File: src/rtl/bitstream_layer_seq.sv
// bitstream_layer_seq
//   Sequenced stochastic-computing layer. Each neuron ORs its input bits, each
//   gated by a comparator SNG (16-bit Galois LFSR compared against a runtime
//   weight). A control FSM runs a window of STREAM_LEN valid input bits,
//   counts ones per neuron, then offers the counts through a valid/ready port.
//
// Ports:
//   clk, n_rst                    clock, asynchronous active-low reset
//   cfg_we/neuron/input/weight    weight bank write (accepted only while idle)
//   start, busy                   window start request, FSM not idle
//   layer_input, in_valid         input bitstream bits and their qualifier
//   stream_out, stream_valid      registered neuron bits for the next layer
//   result_data/valid/ready       per-neuron counts, neuron i at [i*CNT_W +: CNT_W]

module bitstream_layer_seq #(
  parameter int INPUT_SIZE   = 2,
  parameter int NEURON_COUNT = 2,
  parameter int WEIGHT_W     = 8,
  parameter int STREAM_LEN   = 256,
  parameter int SEED         = 0,
  parameter int CNT_W        = $clog2(STREAM_LEN + 1),
  localparam int NSEL_W      = (NEURON_COUNT > 1) ? $clog2(NEURON_COUNT) : 1,
  localparam int ISEL_W      = (INPUT_SIZE > 1) ? $clog2(INPUT_SIZE) : 1
) (
  input  logic                          clk,
  input  logic                          n_rst,
  input  logic                          cfg_we,
  input  logic [NSEL_W-1:0]             cfg_neuron,
  input  logic [ISEL_W-1:0]             cfg_input,
  input  logic [WEIGHT_W-1:0]           cfg_weight,
  input  logic                          start,
  output logic                          busy,
  input  logic [INPUT_SIZE-1:0]         layer_input,
  input  logic                          in_valid,
  output logic [NEURON_COUNT-1:0]       stream_out,
  output logic                          stream_valid,
  output logic [NEURON_COUNT*CNT_W-1:0] result_data,
  output logic                          result_valid,
  input  logic                          result_ready
);

  typedef enum logic [1:0] {IDLE, RUN, HOLD} state_t;

  state_t                  state_reg, state_next;
  logic [CNT_W-1:0]        remaining_reg;
  logic [NEURON_COUNT-1:0] neuron_bit;
  logic                    load;   // idle -> run: clear counters, reload LFSRs
  logic                    step;   // one valid input bit consumed this cycle
  logic                    wr_en;

  // Per-(neuron, input) LFSR seed; zero would lock the LFSR, so map it to 1.
  function automatic logic [15:0] seed_of(input int i, input int j);
    logic [15:0] s;
    s = 16'(SEED + i * INPUT_SIZE + j + 1);
    if (s == 16'h0000) s = 16'h0001;
    return s;
  endfunction

  // Control FSM
  always_ff @(posedge clk or negedge n_rst) begin
    if (!n_rst) state_reg <= IDLE;
    else        state_reg <= state_next;
  end

  always_comb begin
    state_next   = state_reg;
    load         = 1'b0;
    step         = 1'b0;
    busy         = 1'b0;
    result_valid = 1'b0;
    wr_en        = 1'b0;
    case (state_reg)
      IDLE: begin
        wr_en = cfg_we && (32'(cfg_neuron) < NEURON_COUNT) && (32'(cfg_input) < INPUT_SIZE);
        if (start) begin
          load       = 1'b1;
          state_next = RUN;
        end
      end
      RUN: begin
        busy = 1'b1;
        step = in_valid;
        if (in_valid && remaining_reg == CNT_W'(1)) state_next = HOLD;
      end
      HOLD: begin
        busy         = 1'b1;
        result_valid = 1'b1;
        if (result_ready) state_next = IDLE;
      end
      default: state_next = IDLE;
    endcase
  end

  always_ff @(posedge clk or negedge n_rst) begin
    if (!n_rst)    remaining_reg <= '0;
    else if (load) remaining_reg <= CNT_W'(STREAM_LEN);
    else if (step) remaining_reg <= remaining_reg - CNT_W'(1);
  end

  // Per-neuron datapath: weights, SNGs, OR reduction, ones counter
  genvar gi, gj;
  generate
    for (gi = 0; gi < NEURON_COUNT; gi++) begin : g_neuron
      logic [INPUT_SIZE-1:0] wbit;
      logic [CNT_W-1:0]      count_reg;

      for (gj = 0; gj < INPUT_SIZE; gj++) begin : g_input
        localparam logic [15:0] SEED_IJ = seed_of(gi, gj);
        logic [WEIGHT_W-1:0] weight_reg;
        logic [15:0]         lfsr_reg;
        logic [15:0]         lfsr_next;

        always_ff @(posedge clk or negedge n_rst) begin
          if (!n_rst)
            weight_reg <= '0;
          else if (wr_en && 32'(cfg_neuron) == gi && 32'(cfg_input) == gj)
            weight_reg <= cfg_weight;
        end

        assign lfsr_next = {1'b0, lfsr_reg[15:1]} ^ (lfsr_reg[0] ? 16'hB400 : 16'h0000);

        always_ff @(posedge clk or negedge n_rst) begin
          if (!n_rst)    lfsr_reg <= SEED_IJ;
          else if (load) lfsr_reg <= SEED_IJ;
          else if (step) lfsr_reg <= lfsr_next;
        end

        // All-ones weight stands for probability 1.0, which a strict
        // less-than compare could never reach.
        assign wbit[gj] = (&weight_reg) || (lfsr_reg[WEIGHT_W-1:0] < weight_reg);
      end

      assign neuron_bit[gi] = |(layer_input & wbit);

      always_ff @(posedge clk or negedge n_rst) begin
        if (!n_rst)    count_reg <= '0;
        else if (load) count_reg <= '0;
        else if (step) count_reg <= count_reg + CNT_W'(neuron_bit[gi]);
      end

      assign result_data[gi*CNT_W +: CNT_W] = count_reg;
    end
  endgenerate

  // stream_out keeps its last value on cycles without a valid input bit
  always_ff @(posedge clk or negedge n_rst) begin
    if (!n_rst) begin
      stream_out   <= '0;
      stream_valid <= 1'b0;
    end else begin
      stream_valid <= step;
      if (step) stream_out <= neuron_bit;
    end
  end

endmodule

File: config.mk
export PLATFORM = asap7
export DESIGN_NAME = bitstream_layer_seq
export DESIGN_NICKNAME = d
export VERILOG_FILES = /design/src/rtl/bitstream_layer_seq.sv
export SDC_FILE = /design/constraint.sdc
export NUM_CORES = 1
export LEC_CHECK = 0
export BUFFER_PORTS_ARGS = -buffer_cell BUFx4_ASAP7_75t_R
export CAP_MARGIN = 40
export CORE_MARGIN = 1
export CORE_UTILIZATION = 60
export CORNER = BC
export DETAILED_ROUTE_END_ITERATION = 8
export GPL_ROUTABILITY_DRIVEN = 0
export PLACE_DENSITY = 0.9
export SYNTH_ARGS = -nofsm -noshare
export SYNTH_HDL_FRONTEND = slang
export SYNTH_SLANG_ARGS = --single-unit
File: constraint.sdc
# times in ps, capacitances in fF
create_clock -name clk -period 524 [get_ports clk]
set_input_delay 157.2 -clock clk [delete_from_list [all_inputs] [get_ports clk]]
set_output_delay 157.2 -clock clk [all_outputs]
set_load 1 [all_outputs]
==> results of run 1 <==
path summary, 6_finish.rpt:
kind                                                                 start                                        endpoint  slack (ps)  cells after the start
hold / removal             g_neuron[0].g_input[0].lfsr_reg[10]$_DFFE_PN0P_  g_neuron[0].g_input[0].lfsr_reg[9]$_DFFE_PN0P_          38                      1
min in group asynchronous                                            n_rst                    remaining_reg[4]$_DFFE_PN0P_         116                      1
hold reg to reg            g_neuron[0].g_input[0].lfsr_reg[10]$_DFFE_PN0P_  g_neuron[0].g_input[0].lfsr_reg[9]$_DFFE_PN0P_          38                      1
max in group asynchronous                                            n_rst  g_neuron[1].g_input[1].lfsr_reg[2]$_DFFE_PN1P_         284                      1
setup reg to reg                                  state_reg[0]$_DFFE_PN0P_            g_neuron[1].count_reg[6]$_DFFE_PN0P_         249                      8
setup / recovery                                  state_reg[0]$_DFFE_PN0P_                                            busy         160                      4
kinds of logic after synthesis:
logic type | synth area share (%)
compound gates | 22.6
simple gates | 14.6
flops | 51.5
buf+inv | 6.45
xor+xnor | 4.25
fa+ha+maj | 0.557
other cells | 0.0464
synthesized netlist by cell type (all sizes together) (3+ instances only):
library cell  number  area [sq um]
AO21              52          4.55
XNOR2             23          3.69
OAI21              5         0.583
OAI22             39          5.69
AOI22              6         0.875
AND2              19          1.66
OA211             17          1.98
OR5                6         0.700
AND3              19          1.66
OR4               11          1.14
INV               79          3.46
AND4              11          1.12
NOR2              42          3.67
OR3               13          1.20
AO22              10          1.31
MAJ                4         0.525
AOI211             3         0.525
BUF               35          2.62
DFFASRHQN        128          48.5
OA21              14          1.43
OR2               14          1.22
NAND2             11         0.962
AO32              14          1.63
AOI21              5         0.583
power breakdown:
part	internal (W)	total (W)	leakage, nW	switching, W
clock	0.000261	0.000422	5.06	0.000161
combinational	0.000431	0.000783	31.6	0.000352
sequential	0.000600	0.000801	14.6	0.000201
worst max-delay path: cells and delay by family (launching register included):
| kind | cells | cell delay (ps) |
|---|---|---|
| and+or+nand+nor | 2 | 60 |
| DFF | 1 | 48 |
| buffers and inverters | 2 | 34 |
area by class of cell:
class / instances / area [sq um]
clock buffer: 24 / 4.72
clock inverter: 8 / 0.758
fill: 668 / 44.8
inverter: 79 / 3.46
multi-input combinational: 355 / 39.7
sequential: 128 / 48.5
tap: 92 / 2.68
tie: 128 / 5.60
timing repair buffer: 45 / 4.75
through the flow:
stage,util [%],std cells
2_1_floorplan,-,725
3_3_place_gp,67.4,826
3_5_place_dp,67.6,827
4_1_cts,71.1,859
5_1_grt,71.1,859
6_report,71.1,859
routing by layer:
layer	GRT usage, %	vias to the layer above	share of wire, %
M7	0	-	0
M3	21.8	503	53
M6	0	0	0
M2	24.3	3601	33
M5	2.17	0	1.6
M4	3.46	41	13
M1	-	2283	-
==> results.cfg, run 1 <==
[run_status]
status = completed

[clock_tree]
numCtsBuffers = 17
cts_setup_buffers = 0
cts_tree = done
cts_resized = 0
insertion_delay_ps = 65
cts_root_buf = BUFx4
hold_buffers = 0
clk_path_buf_depth = 2
clkSinkCount = 128
cts_max_level = 4
clkTransAtPathRegs_ps = 12

[routing]
vias = 6428
m4_length_microns = 222
drtAntennaViolNets = 0
drt-m2-wl_microns = 583
vias_per_cell = 7.48
dr_wl_m3_microns = 935
drt_iter0_markers = 203
avgRoutedWirePerCell_microns = 2.06
drc = 0
first_pass_iters = 4
totalWireLength_microns = 1770

[finish]
final_area_sq_um = 110
layout-drive-gt1-share_pct = 24.0
final_cell_mix = 128 x DFFASRHQNx1, 128 x TIEHIx1, 79 x INVx1, 52 x AO21x1, 42 x NOR2x1
largest_register_ffs = 64
diodes = 0
fin_nets = 772
syn_to_final_growth_pct = 16.9

[sta]
post-route-min-period_ps = 364
tightest_slew_ps = 270
holdWs_ps = 38.2
fin_crit_sh_pct = 69.5
setup_slack_ps = 160
grt_setup_unrepaired = no
hold_viol = 0
drv_slew = 0
finClkSkew_ps = 6.39
fin_setup_tns_ps = 0
setup_viol = 0
max_freq_mhz = 2750
relSlewSlack_pct = 15.7

[placement]
post-place-ws_ps = 145
dpl.hpwl_microns = 1240
port_buffers = 40
place_area_sq_um = 105

[yosys]
synth-seq-cells = 128
syn_area_sq_um = 94.2
synthCells = 598
synth-seq-area-share_pct = 51.5
postSynthAreaPerCell_sq_um = 0.158
ys.flop_type = DFFASRHQNx1
synth_cell_types = 41
yosys_warnings = 1
async_flop_share_pct = 100

[power_and_ir_drop]
leakage_nw = 51.2
ir_drop_v = 0.00431
finalPower_w = 0.00201
p_per_area_nw_per_um2 = 18200

[worst_setup_path]
cp_max_fo = 18
cp_data_arrival_time_ps = 207
cp-end-kind = output port
crit_path_max_incr_delay_ps = 48
critPathKind = reg -> out
cp.required_ps = 367
startpoint_type = register
crit_chain = INVx1, AND2x2, OR2x2, BUFx4
crit_slowest_cell = DFFASRHQNx1

[die]
die_w_microns = 14.5
ios = 41
rows = 46
chipHeight_microns = 14.5
coreArea_sq_um = 155
initial_core_util_pct = 60.8
die_area_sq_um = 211

[grt]
grt_overflow = 0
grt_max_degree = 108
first_global_vias = 5782
grt_pass1_wl_microns = 2880
grtUsageTotal_pct = 10.6

[hold_path]
hold_path_class = reg -> reg

[job]
max-cap-violations = 0
Power figures use the tool's default switching activity.
==> inputs of run 2 (changes only) <==
Settings changed: CORE_UTILIZATION 60 to 55, PLACE_DENSITY 0.9 to 0.87.
Clock period 524 ps to 290 ps, I/O delays scaled along.
==> results.cfg, run 2 (synthesis results as in run 1) <==
[run_status]
status = completed

[routing]
drt-m2-wl_microns = 576
drc = 0
top_layer = M5
totalWireLength_microns = 1820
avgRoutedWirePerCell_microns = 2.09
drtAntennaViolNets = 0
vias = 6499
drt_iter0_markers = 256
dr_wl_m3_microns = 969
m4_length_microns = 240
vias_per_cell = 7.50
first_pass_iters = 4

[worst_setup_path]
startpoint_type = register
r2r_slack_ps = 28
crit_path_max_incr_delay_ps = 49
cp_max_fo = 18
critPathKind = reg -> out
crit_start = state_reg[0]$_DFFE_PN0P_
r2r_cells = 7
crit_chain = INVx1, AND2x4, OR2x2, BUFx4
crit_slowest_cell = DFFASRHQNx1
cp-end-kind = output port
cp_data_arrival_time_ps = 195
cp.required_ps = 203
timing.rr.start = g_neuron[1].g_input[1].weight_reg[6]$_DFFE_PN0P_

[grt]
grtUsageTotal_pct = 9.94
grt_pass1_wl_microns = 2940
grt_max_degree = 70
grt_overflow = 0
first_global_vias = 5942

[power_and_ir_drop]
power_frac_seq_pct = 40.3
ir_drop_v = 0.00884
power_frac_clock_pct = 20.1
finalPower_w = 0.00360
leakage_nw = 51.5
p_sw_w = 0.00128
p_sw_share_pct = 35.6
p_per_area_nw_per_um2 = 32600
p_int_w = 0.00232
combPwrFrac_pct = 39.6

[sta]
finClkSkew_ps = 4.40
setup_viol = 0
max_freq_mhz = 3550
post-route-min-period_ps = 282
grt_setup_unrepaired = no
setup_slack_ps = 7.97
tightest_slew_ps = 173
hold_viol = 0
drv_slew = 0
relSlewSlack_pct = 45.8
fin_crit_sh_pct = 97.3
fin_setup_tns_ps = 0

[finish]
largest_register_ffs = 64
fin_nets = 778
syn_to_final_growth_pct = 17.2
final_cell_mix = 128 x DFFASRHQNx1, 128 x TIEHIx1, 79 x INVx1, 52 x AO21x1, 42 x NOR2x1
layout-drive-gt1-share_pct = 24.4
diodes = 0
fin_util_pct = 65.5

[die]
rows = 48
coreArea_sq_um = 169
ios = 41
die_area_sq_um = 228
initial_core_util_pct = 55.9
die_w_microns = 15.1
chipHeight_microns = 15.1

[clock_tree]
hold_buffers = 0
numCtsBuffers = 17
clkSinkCount = 128
clkTransAtPathRegs_ps = 12
clk_path_buf_depth = 2
cts_tree = done
cts_resized = 1
cts_max_level = 4
cts_root_buf = BUFx4
cts_setup_buffers = 0
insertion_delay_ps = 62

[job]
max-cap-violations = 0

[placement]
dpl.hpwl_microns = 1280
post-place-ws_ps = 23.9
port_buffers = 40

[hold_path]
hold_path_class = reg -> reg
hold_depth = 1
min_from = g_neuron[0].g_input[1].lfsr_reg[8]$_DFFE_PN0P_
-- run 2: cell count changes in the layout (fill, tap and decap cells not counted) --
cell / before / now
INVx5: 6 / 1
BUFx3: 4 / 8
BUFx6f: 0 / 3
INVx4: 0 / 3
AND2x2: 19 / 18
AND2x4: 0 / 1
BUFx16f: 1 / 0
BUFx8: 2 / 1
INVx3: 2 / 3
-- run 2: per-layer routing --
layer	global-route usage, %	vias up
M1	-	2293
M2	22.5	3608
M3	20.8	559
M4	3.36	39
M5	1.83	0
M6	0	0
M7	0	-
-- run 2: through the flow --
stage / instance area [sq um] / hold slack [ps] / instances
floorplan: 99.8 / 38.7 / 725
global placement: 105 / 39.6 / 837
detailed placement: 105 / 40.0 / 837
CTS: 110 / 39.8 / 867
global route: 110 / 39.9 / 867
finish: 110 / 39.3 / 867
-- run 2: power by group through the flow --
stage / clock (W) / sequential (W) / combinational, W
finish: 0.000724 / 0.00145 / 0.00143
global route: 0.000751 / 0.00147 / 0.00148
CTS: 0.000726 / 0.00145 / 0.00142
detailed placement: 0 / 0.00146 / 0.00140
global placement: 0 / 0.00145 / 0.00138
floorplan: 0 / 0.00138 / 0.00126
-- run 2: worst paths after layout --
kind                                                                    endpoint
min in group asynchronous                           remaining_reg[4]$_DFFE_PN0P_
worst max-delay path                                                        busy
worst min-delay path              g_neuron[0].g_input[1].lfsr_reg[7]$_DFFE_PN0P_
max in group asynchronous       g_neuron[0].g_input[0].weight_reg[0]$_DFFE_PN0P_
worst max register to register              g_neuron[1].count_reg[6]$_DFFE_PN0P_
worst min register to register    g_neuron[0].g_input[1].lfsr_reg[7]$_DFFE_PN0P_
-- run 2: critical path: cells and delay by family (launching register included) --
family	cells	cell delay (ps)
buffers and inverters	2	36
flip-flops	1	49
AND/OR/NAND/NOR	2	46
-- run 2: cell type report --
cell class / count / area, sq um
Clock buffer: 23 / 4.55
Clock inverter: 7 / 0.583
Fill cell: 742 / 58.2
Inverter: 79 / 3.46
Multi-Input combinational cell: 355 / 39.7
Sequential cell: 128 / 48.5
Tap cell: 96 / 2.80
Tie cell: 128 / 5.60
Timing Repair Buffer: 51 / 5.22
